$ cat config.mk
export PLATFORM = asap7
export DESIGN_NAME = uart_rx_param_flat
export DESIGN_NICKNAME = d
export VERILOG_FILES = /design/src/rtl/uart_pkg.sv /design/src/rtl/uart_rx_param_if.sv /design/src/rtl/uart_rx_fifo.sv /design/src/rtl/uart_rx_param.sv /design/src/flat_wrapper.sv
export SDC_FILE = /design/constraint.sdc
export NUM_CORES = 1
export LEC_CHECK = 0
export BUFFER_PORTS_ARGS = -buffer_cell BUFx2_ASAP7_75t_R
export CORE_UTILIZATION = 40
export CORNER = TC
export DETAILED_ROUTE_END_ITERATION = 6
export PLACE_DENSITY = 0.66
export SYNTH_ARGS = -nofsm -noshare
export SYNTH_HDL_FRONTEND = slang
export SYNTH_HIERARCHICAL = 1
export SYNTH_MINIMUM_KEEP_SIZE = 0
export SYNTH_SLANG_ARGS = --single-unit
export TNS_END_PERCENT = 10
$ cat constraint.sdc
# times in ps, capacitances in fF
create_clock -name sys_clk -period 370 [get_ports sys_clk]
set_clock_uncertainty 5 [all_clocks]
set_input_delay 55.5 -clock sys_clk [delete_from_list [all_inputs] [get_ports sys_clk]]
set_output_delay 55.5 -clock sys_clk [all_outputs]
set_load 5 [all_outputs]
$ cat src/rtl/uart_pkg.sv
// uart_pkg: shared types and helpers for the UART receiver slice.
//   parity_e      - parity mode encoding (matches the PARITY parameter value)
//   rx_state_e    - receiver FSM states
//   baud_cnt_max  - system clocks per bit period
package uart_pkg;

  typedef enum logic [1:0] {PAR_NONE, PAR_ODD, PAR_EVEN} parity_e;

  typedef enum logic [2:0] {IDLE, START, DATA, PARITY, STOP} rx_state_e;

  function automatic int baud_cnt_max(input int clk, input int baud);
    return clk / baud;
  endfunction

endpackage

$ cat src/rtl/uart_rx_param_if.sv
// uart_rx_param_if: received-word valid/ready channel.
//   po_data  - received data word (DATA_BITS wide)
//   po_perr  - parity error flag for po_data
//   po_ferr  - framing error flag for po_data
//   po_valid - word/flags valid
//   po_ready - consumer accepts the word when po_valid && po_ready
// master = receiver side, slave = consumer side.
interface uart_rx_param_if #(
  parameter int DATA_BITS = 8
) ();
  logic [DATA_BITS-1:0] po_data;
  logic                 po_perr;
  logic                 po_ferr;
  logic                 po_valid;
  logic                 po_ready;

  modport master (output po_data, po_perr, po_ferr, po_valid, input po_ready);
  modport slave  (input po_data, po_perr, po_ferr, po_valid, output po_ready);
endinterface

$ cat src/rtl/uart_rx_fifo.sv
// uart_rx_fifo: synchronous first-word-fall-through FIFO.
//   sys_clk/sys_rst_n - clock, async active-low reset
//   push_i/din_i      - write strobe and data (ignored when full without a pop)
//   pop_i             - removes the head entry (ignored when empty)
//   dout_o            - head entry, forced to 0 while empty
//   empty_o/full_o    - status
// Pointers carry one extra wrap bit so full and empty are distinguishable.
module uart_rx_fifo #(
  parameter int WIDTH = 10,
  parameter int DEPTH = 4
) (
  input  logic             sys_clk,
  input  logic             sys_rst_n,
  input  logic             push_i,
  input  logic [WIDTH-1:0] din_i,
  input  logic             pop_i,
  output logic [WIDTH-1:0] dout_o,
  output logic             empty_o,
  output logic             full_o
);
  localparam int AW = $clog2(DEPTH);

  logic [AW:0]      wr_q, wr_d, rd_q, rd_d;
  logic [WIDTH-1:0] mem_q [DEPTH];
  logic             do_push, do_pop;

  assign empty_o = (wr_q == rd_q);
  assign full_o  = (wr_q[AW] != rd_q[AW]) && (wr_q[AW-1:0] == rd_q[AW-1:0]);
  assign do_pop  = pop_i && !empty_o;
  assign do_push = push_i && (!full_o || do_pop);
  assign wr_d    = do_push ? wr_q + 1'b1 : wr_q;
  assign rd_d    = do_pop  ? rd_q + 1'b1 : rd_q;
  assign dout_o  = empty_o ? '0 : mem_q[rd_q[AW-1:0]];

  always_ff @(posedge sys_clk or negedge sys_rst_n) begin
    if (!sys_rst_n) begin
      wr_q <= '0;
      rd_q <= '0;
    end else begin
      wr_q <= wr_d;
      rd_q <= rd_d;
    end
  end

  // Storage needs no reset: the head is masked while empty.
  always_ff @(posedge sys_clk) begin
    if (do_push) mem_q[wr_q[AW-1:0]] <= din_i;
  end
endmodule

$ cat src/rtl/uart_rx_param.sv
// uart_rx_param: parametrised UART receiver (5..9 data bits LSB first,
// none/odd/even parity, 1 or 2 stop bits) with valid/ready word output.
//   sys_clk, sys_rst_n - clock, async active-low reset
//   rx                 - serial input, idle high, asynchronous
//   po                 - uart_rx_param_if.master: po_data/po_perr/po_ferr/po_valid, po_ready
//   overrun            - 1-cycle pulse when a completed frame is dropped for lack of room
//   busy               - FSM not in IDLE
// Build option: define UART_RX_FIFO_EN to buffer FIFO_DEPTH frames (FWFT head on po);
// otherwise a single output register holds one word.
module uart_rx_param #(
  parameter int CLK_FRE    = 50_000_000,
  parameter int BAUD_RATE  = 115200,
  parameter int DATA_BITS  = 8,
  parameter int PARITY     = 0,
  parameter int STOP_BITS  = 1,
  parameter int FIFO_DEPTH = 4
) (
  input  logic             sys_clk,
  input  logic             sys_rst_n,
  input  logic             rx,
  uart_rx_param_if.master  po,
  output logic             overrun,
  output logic             busy
);
  import uart_pkg::*;

  localparam int      CNT_MAX  = baud_cnt_max(CLK_FRE, BAUD_RATE);
  localparam int      CNT_MID  = CNT_MAX / 2;
  localparam int      CNT_W    = $clog2(CNT_MAX);
  localparam int      BIT_W    = $clog2(DATA_BITS);
  localparam int      WORD_W   = DATA_BITS + 2;
  localparam parity_e PAR_MODE = parity_e'(PARITY);

  if (DATA_BITS < 5 || DATA_BITS > 9 || PARITY > 2 || STOP_BITS < 1 || STOP_BITS > 2 ||
      FIFO_DEPTH < 2 || (FIFO_DEPTH & (FIFO_DEPTH - 1)) != 0) begin : g_bad_cfg
    $error("uart_rx_param: unsupported parameter combination");
  end

  // rx synchroniser; s3 only serves the falling-edge detect. Reset to 1 so
  // leaving reset never looks like a start edge.
  logic rx_s1_q, rx_s2_q, rx_s3_q;
  always_ff @(posedge sys_clk or negedge sys_rst_n) begin
    if (!sys_rst_n) begin
      rx_s1_q <= 1'b1;
      rx_s2_q <= 1'b1;
      rx_s3_q <= 1'b1;
    end else begin
      rx_s1_q <= rx;
      rx_s2_q <= rx_s1_q;
      rx_s3_q <= rx_s2_q;
    end
  end

  logic rx_bit, rx_fall;
  assign rx_bit  = rx_s2_q;
  assign rx_fall = rx_s3_q & ~rx_s2_q;

  rx_state_e            state_q, state_d;
  logic [CNT_W-1:0]     cnt_q, cnt_d;
  logic [BIT_W-1:0]     bit_q, bit_d;
  logic                 stop_q, stop_d;
  logic [DATA_BITS-1:0] shift_q, shift_d;
  logic                 perr_q, perr_d, ferr_q, ferr_d;
  logic                 commit, cnt_end;
  logic [WORD_W-1:0]    word;

  assign cnt_end = (cnt_q == CNT_W'(CNT_MAX - 1));
  assign word    = {ferr_d, perr_q, shift_q};
  assign busy    = (state_q != IDLE);

  always_ff @(posedge sys_clk or negedge sys_rst_n) begin
    if (!sys_rst_n) begin
      state_q <= IDLE;
      cnt_q   <= '0;
      bit_q   <= '0;
      stop_q  <= 1'b0;
      shift_q <= '0;
      perr_q  <= 1'b0;
      ferr_q  <= 1'b0;
    end else begin
      state_q <= state_d;
      cnt_q   <= cnt_d;
      bit_q   <= bit_d;
      stop_q  <= stop_d;
      shift_q <= shift_d;
      perr_q  <= perr_d;
      ferr_q  <= ferr_d;
    end
  end

  // Every state exit clears the counter: START leaves at mid-bit, so all
  // later samples (CNT_MAX-1 after each entry/wrap) land at mid-bit too.
  always_comb begin
    state_d = state_q;
    cnt_d   = cnt_end ? '0 : cnt_q + 1'b1;
    bit_d   = bit_q;
    stop_d  = stop_q;
    shift_d = shift_q;
    perr_d  = perr_q;
    ferr_d  = ferr_q;
    commit  = 1'b0;
    unique case (state_q)
      IDLE: begin
        cnt_d = '0;
        if (rx_fall) begin
          state_d = START;
          bit_d   = '0;
          stop_d  = 1'b0;
          perr_d  = 1'b0;
          ferr_d  = 1'b0;
        end
      end
      START: begin
        if (cnt_q == CNT_W'(CNT_MID - 1)) begin
          cnt_d   = '0;
          state_d = rx_bit ? IDLE : DATA;  // high at mid-start: glitch
        end
      end
      DATA: begin
        if (cnt_end) begin
          shift_d = {rx_bit, shift_q[DATA_BITS-1:1]};
          if (bit_q == BIT_W'(DATA_BITS - 1)) begin
            bit_d   = '0;
            state_d = (PAR_MODE == PAR_NONE) ? STOP : uart_pkg::PARITY;
          end else begin
            bit_d = bit_q + 1'b1;
          end
        end
      end
      uart_pkg::PARITY: begin
        if (cnt_end) begin
          perr_d  = (^shift_q ^ rx_bit) != (PAR_MODE == PAR_ODD);
          state_d = STOP;
        end
      end
      STOP: begin
        if (cnt_end) begin
          ferr_d = ferr_q | ~rx_bit;
          if (stop_q == 1'(STOP_BITS - 1)) begin
            // Back to IDLE mid-stop-bit so the next start edge is not missed.
            commit  = 1'b1;
            stop_d  = 1'b0;
            state_d = IDLE;
          end else begin
            stop_d = 1'b1;
          end
        end
      end
      default: state_d = IDLE;
    endcase
  end

  logic ovr_q, room;
  assign overrun = ovr_q;

`ifdef UART_RX_FIFO_EN
  logic [WORD_W-1:0] head;
  logic              empty, full, pop;

  assign pop  = !empty && po.po_ready;
  assign room = !full || pop;

  uart_rx_fifo #(.WIDTH(WORD_W), .DEPTH(FIFO_DEPTH)) u_fifo (
    .sys_clk  (sys_clk),
    .sys_rst_n(sys_rst_n),
    .push_i   (commit && room),
    .din_i    (word),
    .pop_i    (pop),
    .dout_o   (head),
    .empty_o  (empty),
    .full_o   (full)
  );

  assign po.po_data  = head[DATA_BITS-1:0];
  assign po.po_perr  = head[DATA_BITS];
  assign po.po_ferr  = head[DATA_BITS+1];
  assign po.po_valid = !empty;
`else
  logic [WORD_W-1:0] out_q;
  logic              vld_q;

  assign room = !vld_q || po.po_ready;

  always_ff @(posedge sys_clk or negedge sys_rst_n) begin
    if (!sys_rst_n) begin
      out_q <= '0;
      vld_q <= 1'b0;
    end else if (commit && room) begin
      out_q <= word;
      vld_q <= 1'b1;
    end else if (vld_q && po.po_ready) begin
      vld_q <= 1'b0;
    end
  end

  assign po.po_data  = out_q[DATA_BITS-1:0];
  assign po.po_perr  = out_q[DATA_BITS];
  assign po.po_ferr  = out_q[DATA_BITS+1];
  assign po.po_valid = vld_q;
`endif

  always_ff @(posedge sys_clk or negedge sys_rst_n) begin
    if (!sys_rst_n) ovr_q <= 1'b0;
    else            ovr_q <= commit && !room;
  end
endmodule

$ cat src/flat_wrapper.sv
// flat-port wrapper written by rule: the top's interface ports become plain ports
module uart_rx_param_flat import uart_pkg::*;
#(
  parameter int CLK_FRE    = 50_000_000,
  parameter int BAUD_RATE  = 115200,
  parameter int DATA_BITS  = 8,
  parameter int PARITY     = 0,
  parameter int STOP_BITS  = 1,
  parameter int FIFO_DEPTH = 4
)
  (sys_clk, sys_rst_n, rx, overrun, busy, po_po_data, po_po_perr, po_po_ferr, po_po_valid, po_po_ready);
  uart_rx_param_if #(.DATA_BITS(DATA_BITS)) po_i ();
  input  logic sys_clk;
  input  logic sys_rst_n;
  input  logic rx;
  output logic overrun;
  output logic busy;
  output wire logic [$bits(po_i.po_data)-1:0] po_po_data;
  output wire logic [$bits(po_i.po_perr)-1:0] po_po_perr;
  output wire logic [$bits(po_i.po_ferr)-1:0] po_po_ferr;
  output wire logic [$bits(po_i.po_valid)-1:0] po_po_valid;
  input wire logic [$bits(po_i.po_ready)-1:0] po_po_ready;
  assign po_po_data = po_i.po_data;
  assign po_po_perr = po_i.po_perr;
  assign po_po_ferr = po_i.po_ferr;
  assign po_po_valid = po_i.po_valid;
  assign po_i.po_ready = po_po_ready;
  uart_rx_param #(.CLK_FRE(CLK_FRE), .BAUD_RATE(BAUD_RATE), .DATA_BITS(DATA_BITS), .PARITY(PARITY), .STOP_BITS(STOP_BITS), .FIFO_DEPTH(FIFO_DEPTH)) u_core (.sys_clk(sys_clk), .sys_rst_n(sys_rst_n), .rx(rx), .po(po_i), .overrun(overrun), .busy(busy));
endmodule
; ---- Yosys cells after proc, flatten, opt, wreduce, memory -nomap -nowiden
; Index checks and enable logic that the tools add are counted.
[op_classes]
n_mux = 30
reduce_logical = 18
addsub = 2
n_eq_ne = 14
n_bitwise = 4
[op_table]
columns = operator, count
row1 = 2-to-1 mux 3 bit, 10
row2 = 2-to-1 mux 9 bit, 2
row3 = one-hot mux 9 bit (2 select lines), 1
row4 = one-hot mux 3 bit (5 select lines), 1
row5 = "!= test 2 x 1 -> 1 bit, second input constant", 6
row6 = 2-to-1 mux 1 bit, 11
row7 = "adder 9 x 1 -> 9 bit, second input constant", 1
row8 = "== test 9 x 8 -> 1 bit, second input constant", 1
row9 = "== test 9 bit, second input constant", 1
row10 = AND reduction 3 bit, 3
row11 = nonzero test 2 bit, 4
row12 = parity 8 bit, 1
row13 = AND reduction 7 bit, 1
row14 = "== test 3 x 2 -> 1 bit, second input constant", 2
row15 = "== test 3 bit, second input constant", 2
row16 = one-hot mux 1 bit (2 select lines), 3
row17 = one-hot mux 3 bit (2 select lines), 1
row18 = "adder 3 x 1 -> 3 bit, second input constant", 1
row19 = "== test 3 x 1 -> 1 bit, second input constant", 1
row20 = logical AND 1 bit, 3
row21 = logical NOT 3 bit, 1
row22 = nonzero test 3 bit, 1
row23 = logical NOT 1 bit, 2
row24 = 2-to-1 mux 2 bit, 1
row25 = 7 further kinds, 7
[word_totals]
input_bits = 4
register_bits = 41
output_inout_bits = 13

; ---- Depth between registers and ports, before layout
; Gate-level depths: netlist of run 1.
[depth]
ltp_word = 5
ltp_mapped = 8

; ---- Worst setup path after synthesis of run 1
; No wires, ideal clock.
[synth_path]
path_kind = register to register
start = reg u_core.cnt_q[0]
end = reg u_core.out_q[1]
stages_incl_launch_ff = 9
arrival_time_ps = 268.7
path_slack_ps = 70.6
n_path_buf = 3
required_ps = 339.3
cell_sequence = DFFASRHQNx1 > BUFx6f > OR3x1 > OR4x1 > BUFx6f > OR4x1 > BUFx6f > AND2x4 > AOI21x1
[synth_between]
elab_chain_len = 4
[synth_lines]
columns = item, line_no
row1 = "start, declared", uart_rx_param.sv:59  ; logic [CNT_W-1:0] cnt_q, cnt_d;
row2 = "start signal, assigned", uart_rx_param.sv:82  ; cnt_q <= cnt_d;
row3 = == test 9 bit, uart_rx_param.sv:67  ; assign cnt_end = (cnt_q == CNT_W'(CNT_MAX - 1));
row4 = 2-to-1 mux 1 bit, uart_rx_param.sv:137  ; if (cnt_end) begin
row5 = 2-to-1 mux 1 bit, uart_rx_param.sv:102  ; unique case (state_q)
row6 = logical AND 1 bit, uart_rx_param.sv:188  ; end else if (commit && room) begin
row7 = "end signal, assigned", uart_rx_param.sv:189  ; out_q <= word;
row8 = "end, declared", uart_rx_param.sv:179  ; logic [WORD_W-1:0] out_q;
; No other way between the ends.
; A chain may end at the register's enable or synchronous reset.

; ---- Worst setup path in the final report of run 1
[layout_path]
start = reg u_core.cnt_q[7]
end = reg u_core.out_q[6]
; The elaborated chain is that of the path after synthesis.

==> flow_summary.json, run 1 <==
{
  "synth_fa_ha_area_share_pct": 0,
  "syn_area_per_cell_um2": 0.156,
  "via_per_inst": 5.58,
  "max_cap_viol_count": 0,
  "ir_worst_vdd_v": 0.00199,
  "ant_nets": 0,
  "yosys_warnings": 33,
  "cp.arrival_ps": 339,
  "nets": 254,
  "yosys_register_bits": 40,
  "n_antenna_cell": 0,
  "critical_path_required_ps": 402,
  "synth_compound_area_share_pct": 11.7,
  "routedWlPerCell_um": 1.37,
  "final.setup.tns_ps": 0,
  "finalPower_mw": 0.264,
  "ys_seq_area_share_pct": 51.3,
  "synth-simple-area-share_pct": 25.6,
  "setup_viol": 0,
  "power.share.sequential_pct": 41.9,
  "final-hold-violation-count": 0,
  "cp-start-kind": "flip-flop",
  "endpoint_kind": "flip-flop",
  "cts_buffers": 5,
  "post-cts-setup-buffers": 0,
  "grt.total_usage_pct": 5.13,
  "crit_slowest_cell": "DFFASRHQNx1",
  "internal_power_mw": 0.162,
  "areaGrowthSynthToFinish_pct": 17.2,
  "worst_pin_slew_ps": 110,
  "max_slew_margin_pct": 65.6,
  "core_area_um2": 71.4,
  "gp_congestion": 0.531,
  "cts_tree": "done",
  "syn_area_um2": 29.6,
  "vias": 1748,
  "clkSinkCount": 40,
  "fmax_mhz": 3250,
  "worstPathCellList": "OR3x1, OR4x1, OR4x1, AND2x4, AOI21x1",
  "rsz0062_at_grt": "false",
  "crit_top_cell": "OR4x1",
  "clk_pin_slew_ps": 38,
  "drt-initial-drc-count": 33,
  "p_sw_mw": 0.103,
  "dp_hpwl_um": 320,
  "yosys.area_share.xor_xnor_pct": 5.43,
  "netlist_instances": 189,
  "clock_latency_ps": 54,
  "finalCritPeriodShare_pct": 83.2,
  "critical_path_buf_inv_count": 0,
  "critPathMaxFanout": 11,
  "rows": 31,
  "slowest_delay_ps": 78,
  "firstDrtPassIters": 3,
  "pwr-share-clk_pct": 26.7,
  "worst_path_dominant_cell_family": "simple AND/OR/NAND/NOR gates",
  "cts.path.max_buffers": 2,
  "path_class": "reg2reg",
  "portBuffers": 16,
  "grt_pass1_wl_um": 751,
  "synth.distinct_cells": 27,
  "grt_pass1_vias": 1675,
  "grt_max_degree": 34,
  "fp.dieW_um": 10.6,
  "pwr_density_cell_mw_per_mm2": 7630,
  "cts-root-buf": "BUFx2",
  "initial_core_util_pct": 41.4,
  "switching_share_pct": 38.8,
  "htree_num_levels": 2,
  "io_pins": 17,
  "grt-ovfl-total": 0,
  "min_period_ps": 308,
  "synth_comb_area_leader": "simple AND/OR/NAND/NOR gates",
  "die_h_um": 10.6,
  "hold_class": "in2async",
  "combinationalPowerShare_pct": 31.5,
  "leakagePower_nw": 25.8,
  "drc": 0,
  "drv_slew": 0,
  "drt_wl_total_um": 428,
  "final_core_util_pct": 48.5,
  "drive_gt1_share_pct": 28.7,
  "die-area_um2": 112,
  "outcome": "finished, final reports clean"
}
==> registers in the layout, indices dropped and copies added (netlist names) <==
register and count:
u_core/ferr_q 1, u_core/perr_q 1, u_core/overrun 1, u_core/state_q 3, u_core/po.po_valid 1, u_core/out_q 10, u_core/shift_q 8, u_core/rx_s1_q 1
u_core/cnt_q 9, u_core/bit_q 3, u_core/rx_bit 1, u_core/rx_s3_q 1
==> cell usage in the layout, fill, tap and decap left out <==
master / count
OR3x1: 9
AO22x1: 1
BUFx3: 3
OAI22x1: 1
DFFASRHQNx1: 40
TIEHIx1: 40
BUFx2: 24
AO21x1: 4
AO32x1: 1
AOI21x1: 16
AND5x1: 1
INVx3: 1
NAND2x1: 16
XOR2x2: 3
OA211x2: 1
AND2x2: 14
BUFx10: 1
OAI21x1: 2
AND3x1: 12
NOR2x1: 5
OR2x2: 5
NOR3x1: 2
OA21x2: 5
AND2x4: 8
INVx1: 23
XNOR2x2: 7
OR4x1: 6
==> layer usage <==
layer,vias to the layer above,track usage (%),part of all wire (%),routed length [um]
M7,-,0,0,0
M6,0,0,0,0
M5,0,1.55,2.6,11
M4,10,1.89,7.2,31
M3,56,9.73,46,197
M2,990,12.1,44,189
M1,692,-,-,-
==> cells by family (layout without fill, tap and decap cells) <==
family | after synthesis | count (layout)
compound gates | 31 | 31
xor+xnor | 10 | 10
buf+inv | 29 | 52
simple gates | 78 | 78
flops | 40 | 40
other cells | 1 | 40
==> area by class of cell <==
| type | count | area, um^2 |
|---|---|---|
| Fill cell | 402 | 36.8 |
| Sequential cell | 40 | 15.2 |
| Multi-Input combinational cell | 119 | 12.6 |
| Tap cell | 62 | 1.81 |
| Tie cell | 40 | 1.75 |
| Timing Repair Buffer | 21 | 1.57 |
| Inverter | 23 | 1.01 |
| Clock buffer | 7 | 0.642 |
| Clock inverter | 1 | 0.0729 |
==> repair_timing <==
| action | 4_1_cts | 5_1_grt |
|---|---|---|
| hold buffers | 2 | 0 |
| endpoints found under the hold margin | 8 | 0 |
| resized for setup | 0 | 0 |
==> metrics by stage <==
stage               hold WS [ps]  setup slack (ps)  instance area (um^2)  cells
CTS                         3.76              59.9                  34.6    313
detailed placement          43.0              64.1                  33.8    303
global route                4.08              52.2                  34.6    313
global placement            42.1              66.2                  33.8    303
finish                      5.30              62.1                  34.6    313
floorplan                   23.8              70.6                  31.3    228
==> worst paths after layout <==
kind / from / endpoint / slack (ps) / cells after the start
max: u_core/cnt_q[7]$_DFF_PN0_ / u_core/out_q[6]$_DFFE_PN0P_ / 62 / 5
min: sys_rst_n / u_core/state_q[1]$_DFFE_PN0P_ / 5 / 2
min in group sys_clk: rx / u_core/rx_s1_q$_DFF_PN1_ / 10 / 2
max reg2reg: u_core/cnt_q[7]$_DFF_PN0_ / u_core/out_q[6]$_DFFE_PN0P_ / 62 / 5
max in group asynchronous: sys_rst_n / u_core/cnt_q[3]$_DFF_PN0_ / 269 / 3
min reg2reg: u_core/rx_s1_q$_DFF_PN1_ / u_core/rx_bit$_DFF_PN1_ / 41 / 1
==> synth_stat cells, drive strengths merged <==
cell type / n / share of area [%]
OA21: 5 / 1.7
AND2: 22 / 8.1
INV: 23 / 3.4
OR4: 6 / 2.1
AND5: 1 / 0.39
OA211: 1 / 0.39
NOR3: 2 / 1.1
OAI21: 2 / 0.79
TIEHI: 1 / 0.15
NAND2: 16 / 4.7
NOR2: 5 / 1.5
OR3: 9 / 2.7
AOI21: 16 / 6.3
OR2: 5 / 1.5
AO22: 1 / 0.44
XNOR2: 7 / 3.8
OAI22: 1 / 0.49
XOR2: 3 / 1.6
DFFASRHQN: 40 / 51
AND3: 12 / 3.6
AO21: 4 / 1.2
AO32: 1 / 0.39
BUF: 6 / 2.4
==> power by group through the flow <==
| stage | Combinational [mW] | Clock (mW) | Sequential [mW] |
|---|---|---|---|
| 2_1_floorplan | 0.0759 | 0 | 0.110 |
| 3_3_place_gp | 0.0824 | 0 | 0.114 |
| 3_5_place_dp | 0.0826 | 0 | 0.114 |
| 4_1_cts | 0.0832 | 0.0722 | 0.111 |
| 5_1_grt | 0.0884 | 0.0751 | 0.111 |
| 6_report | 0.0832 | 0.0705 | 0.111 |
(Power assumes the default switching activity.)
==> inputs of run 2 (changes only) <==
- PLACE_DENSITY: 0.66 -> 0.68
- clock period: 370 -> 258 ps (I/O delays scaled with it)
==> flow_summary.json, run 2 (synthesis gave the netlist of run 1 again) <==
{
  "outcome": "finished with violations",
  "violations": "negative setup slack",
  "die-area_um2": 112,
  "pwr_density_cell_mw_per_mm2": 11200,
  "critPathMaxFanout": 11,
  "fmax_mhz": 3670,
  "grt_pass1_vias": 1804,
  "r2r_end": "u_core/out_q[1]$_DFFE_PN0P_",
  "critical_path_required_ps": 289,
  "rsz0062_at_grt": "true",
  "m3_usage_pct": 11.3,
  "drc": 0,
  "fill_cells": 395,
  "pwr-share-clk_pct": 29.5,
  "core_area_um2": 71.4,
  "final_area_um2": 37.7,
  "grt.total_usage_pct": 5.80,
  "drt_wl_total_um": 480,
  "clk_pin_slew_ps": 37,
  "die_h_um": 10.6,
  "final_cell_mix": "40 x DFFASRHQNx1, 40 x TIEHIx1, 26 x BUFx2, 25 x BUFx3, 22 x INVx1",
  "areaGrowthSynthToFinish_pct": 27.7,
  "max_slew_margin_pct": 73.0,
  "worst_pin_slew_ps": 86.3,
  "drv_slew": 0,
  "ant_nets": 0,
  "m4_usage_pct": 2.07,
  "grt_max_degree": 28,
  "holdWs_ps": 7.76,
  "r2r_setup_slack_ps": -15,
  "layout.cells.non_filler": 341,
  "worst_path_dominant_cell_family": "simple AND/OR/NAND/NOR gates",
  "reg.largest.list": "u_core/out_q x10, u_core/cnt_q x9, u_core/shift_q x8",
  "critical_path_buf_inv_count": 1,
  "path_class": "reg2reg",
  "postPlaceCellArea_um2": 36.0,
  "cp.arrival_ps": 304,
  "setup_viol": 31,
  "fp.dieW_um": 10.6,
  "finalPower_mw": 0.421,
  "crit_slowest_cell": "DFFASRHQNx1",
  "gp_congestion": 0.534,
  "grt-ovfl-total": 0,
  "power.share.sequential_pct": 36.8,
  "p_sw_mw": 0.153,
  "grt_pass1_wl_um": 831,
  "largest-register": "u_core/out_q",
  "m2_usage_pct": 13.1,
  "worstPathCellList": "OR3x1, OR4x1, OR4x1, BUFx6f, AND2x4, AOI21x1",
  "clkSinkCount": 40,
  "crit_top_cell": "OR4x1",
  "combinationalPowerShare_pct": 33.7,
  "cts_buffers": 5,
  "routedWlPerCell_um": 1.41,
  "largest_reg_flops": 10,
  "final.setup.tns_ps": -294,
  "leakagePower_nw": 32.2,
  "io_pins": 17,
  "whs_path_depth": 3,
  "cts-root-buf": "BUFx2",
  "fin_ws_ps": -14.7,
  "switching_share_pct": 36.5,
  "dp_hpwl_um": 365,
  "max_cap_viol_count": 0,
  "dp_cells": 326,
  "hold_class": "in2reg",
  "hold_start": "po_po_ready",
  "via_per_inst": 5.56,
  "vias": 1897,
  "nets": 282,
  "min_to": "u_core/overrun$_DFF_PN0_",
  "final_core_util_pct": 52.8,
  "post-place-ws_ps": -19.1,
  "reg2reg_depth": 6,
  "firstDrtPassIters": 2,
  "cts_tree": "done",
  "min_period_ps": 273,
  "busiest_layer": "M2",
  "endpoint_kind": "flip-flop",
  "worstReg2RegStart": "u_core/cnt_q[0]$_DFF_PN0_",
  "portBuffers": 16,
  "final-hold-violation-count": 0,
  "htree_num_levels": 2,
  "slowest_delay_ps": 73,
  "cp-start-kind": "flip-flop",
  "clock_latency_ps": 54,
  "drive_gt1_share_pct": 36.9,
  "rows": 31,
  "internal_power_mw": 0.267,
  "n_antenna_cell": 0,
  "drt-initial-drc-count": 45,
  "cts.path.max_buffers": 2,
  "initial_core_util_pct": 41.4,
  "finalCritPeriodShare_pct": 106,
  "ir_worst_vdd_v": 0.00344
}
run 2: per-layer routing:
layer / vias up / routed length, um
M1: 748 / -
M2: 1058 / 189
M3: 79 / 234
M4: 12 / 42
M5: 0 / 13
M6: 0 / 0
M7: - / 0
run 2: worst max path at each step:
stage               slack, ps  depth (start not counted)                             to                 startpoint
CTS                       -15                          6    u_core/out_q[8]$_DFFE_PN0P_  u_core/cnt_q[0]$_DFF_PN0_
finish                    -15                          6    u_core/out_q[1]$_DFFE_PN0P_  u_core/cnt_q[0]$_DFF_PN0_
floorplan                 -40                          8    u_core/out_q[1]$_DFFE_PN0P_  u_core/cnt_q[0]$_DFF_PN0_
global route              -24                          6    u_core/out_q[3]$_DFFE_PN0P_  u_core/cnt_q[0]$_DFF_PN0_
detailed placement        -19                          6  u_core/shift_q[1]$_DFFE_PN0P_  u_core/cnt_q[7]$_DFF_PN0_
global placement          -15                          6  u_core/shift_q[3]$_DFFE_PN0P_  u_core/cnt_q[7]$_DFF_PN0_
run 2: worst min-delay path: stages:
cell    delay (ps)
BUFx2           15
NOR2x1          13
AND2x2          22
run 2: layout make-up:
cell class | count | area, um^2 | area share [%]
Multi-Input combinational cell | 119 | 12.9 | 34.2
Clock buffer | 8 | 0.948 | 2.51
Sequential cell | 40 | 15.2 | 40.2
Tie cell | 40 | 1.75 | 4.64
Inverter | 23 | 1.02 | 2.70
Tap cell | 62 | 1.81 | 4.79
Timing Repair Buffer | 49 | 4.16 | 11.0
run 2: power by group through the flow:
stage	clock [mW]	combinational (mW)	sequential, mW
floorplan	0	0.109	0.158
global placement	0	0.133	0.158
detailed placement	0	0.133	0.159
CTS	0.126	0.139	0.155
global route	0.132	0.149	0.156
finish	0.124	0.142	0.155
run 2: repair_timing:
item | in CTS | in global routing
gates resized for setup | 4 | 2
setup buffers | 1 | 0
pin swaps | 10 | 1
hold endpoints to repair | 14 | 3
endpoints found under the setup margin | 34 | 35
hold buffers | 5 | 1
==> inputs of run 3 (changes only) <==
- BUFFER_PORTS_ARGS: -buffer_cell BUFx2_ASAP7_75t_R -> -buffer_cell BUFx4_ASAP7_75t_R
- SKIP_LAST_GASP: default -> 1
==> flow_summary.json, run 3 (synthesis gave the netlist of run 1 again) <==
{
  "fp.dieW_um": 10.6,
  "final-hold-violation-count": 0,
  "final_core_util_pct": 53.3,
  "critical_path_required_ps": 292,
  "die_h_um": 10.6,
  "rsz0062_at_grt": "true",
  "nets": 285,
  "grt-ovfl-total": 0,
  "portBuffers": 16,
  "slowest_delay_ps": 69,
  "violations": "negative setup slack",
  "outcome": "finished with violations",
  "drc": 0,
  "via_per_inst": 5.51,
  "finalCritPeriodShare_pct": 105,
  "worst_path_dominant_cell_family": "simple AND/OR/NAND/NOR gates",
  "finalPower_mw": 0.406,
  "dr_wl_m3_um": 226,
  "initial_core_util_pct": 41.4,
  "drt-initial-drc-count": 35,
  "fmax_mhz": 3700,
  "critPathMaxFanout": 2,
  "cts.path.max_buffers": 2,
  "largest_reg_flops": 10,
  "grt_pass1_wl_um": 793,
  "min_period_ps": 270,
  "die-area_um2": 112,
  "clock_latency_ps": 54,
  "vias": 1895,
  "wl_m4_um": 21,
  "clkSinkCount": 40,
  "path_class": "reg2reg",
  "areaGrowthSynthToFinish_pct": 28.8,
  "dp_hpwl_um": 345,
  "cp.arrival_ps": 304,
  "r2r_setup_slack_ps": -12,
  "reg2reg_depth": 6,
  "cts_tree": "done",
  "pwr_density_cell_mw_per_mm2": 10700,
  "worst_pin_slew_ps": 101,
  "critical_path_buf_inv_count": 1,
  "cts_buffers": 5,
  "leakagePower_nw": 33.7,
  "htree_num_levels": 2,
  "grt.total_usage_pct": 5.47,
  "holdWs_ps": 6.86,
  "worstReg2RegStart": "u_core/cnt_q[0]$_DFF_PN0_",
  "setup_viol": 31,
  "endpoint_kind": "flip-flop",
  "fill_cells": 377,
  "drt_wl_total_um": 459,
  "max_cap_viol_count": 0,
  "firstDrtPassIters": 2,
  "final_cell_mix": "40 x DFFASRHQNx1, 40 x TIEHIx1, 30 x BUFx3, 23 x INVx1",
  "r2r_end": "u_core/cnt_q[8]$_DFF_PN0_",
  "reg.largest.list": "u_core/out_q x10, u_core/cnt_q x9, u_core/shift_q x8",
  "worstPathCellList": "BUFx3, OR4x1, OR3x1, OR3x1, XOR2x2, AND2x2",
  "n_antenna_cell": 0,
  "drt-m2-wl_um": 200,
  "hold_class": "in2async",
  "io_pins": 17,
  "max_slew_margin_pct": 68.4,
  "cts-root-buf": "BUFx2",
  "ir_worst_vdd_v": 0.00374,
  "crit_top_cell": "OR3x1",
  "gp_congestion": 0.504,
  "routedWlPerCell_um": 1.33,
  "layout.cells.non_filler": 344,
  "crit_slowest_cell": "DFFASRHQNx1",
  "ant_nets": 0,
  "rows": 31,
  "clk_pin_slew_ps": 38,
  "largest-register": "u_core/out_q",
  "drv_slew": 0,
  "dp_cells": 327,
  "grt_pass1_vias": 1834,
  "core_area_um2": 71.4,
  "drive_gt1_share_pct": 36.5,
  "fin_ws_ps": -12.5,
  "grt_max_degree": 41,
  "cp-start-kind": "flip-flop"
}
-- run 3: worst max-delay path by stage --
stage / from / endpoint / slack, ps / cells past startpoint
2_1_floorplan: u_core/cnt_q[0]$_DFF_PN0_ / u_core/out_q[1]$_DFFE_PN0P_ / -40 / 8
3_3_place_gp: u_core/cnt_q[0]$_DFF_PN0_ / u_core/cnt_q[8]$_DFF_PN0_ / -8 / 6
3_5_place_dp: u_core/cnt_q[0]$_DFF_PN0_ / u_core/cnt_q[8]$_DFF_PN0_ / -11 / 6
4_1_cts: u_core/cnt_q[7]$_DFF_PN0_ / u_core/bit_q[2]$_DFFE_PN0P_ / -12 / 6
5_1_grt: u_core/cnt_q[7]$_DFF_PN0_ / u_core/bit_q[2]$_DFFE_PN0P_ / -19 / 6
6_report: u_core/cnt_q[0]$_DFF_PN0_ / u_core/cnt_q[8]$_DFF_PN0_ / -12 / 6
-- run 3: layout make-up --
cell class | count | area, um^2 | area share [%]
clock buffer | 7 | 0.642 | 1.69
tie | 40 | 1.75 | 4.60
clock inverter | 1 | 0.0729 | 0.191
tap | 62 | 1.81 | 4.75
multi-input combinational | 119 | 12.7 | 33.4
inverter | 23 | 1.01 | 2.64
sequential | 40 | 15.2 | 39.8
timing repair buffer | 52 | 4.91 | 12.9
-- run 3: through the flow --
step           area, um^2  TNS, ps  worst slack, ps
3_3_place_gp         36.5    -67.2            -7.75
3_5_place_dp         36.5     -128            -11.2
2_1_floorplan        31.3     -552            -40.1
6_report             38.1     -176            -12.5
5_1_grt              38.1     -457            -18.6
4_1_cts              37.9     -193            -11.7
-- run 3: metal layers --
layer	GRT usage (%)	part of all wire, %	vias to the layer above
M7	0	0	-
M6	0	0	0
M5	2.08	2.4	0
M4	1.49	4.6	12
M3	10.8	49	55
M2	12.5	44	1074
M1	-	-	754
-- run 3: where the power goes --
group / leakage, nW / switching (mW) / internal [mW]
logic: 26.5 / 0.0832 / 0.0709
clock network: 0.793 / 0.0600 / 0.0413
registers: 6.44 / 0.0106 / 0.140
-- run 3: repair_timing --
item | in CTS | in global routing
hold buffers | 3 | 0
endpoints found under the hold margin | 38 | 0
gates cloned | 0 | 1
setup endpoints to repair | 28 | 34
resized for setup | 1 | 1
pin swaps | 8 | 2
setup buffers | 4 | 1
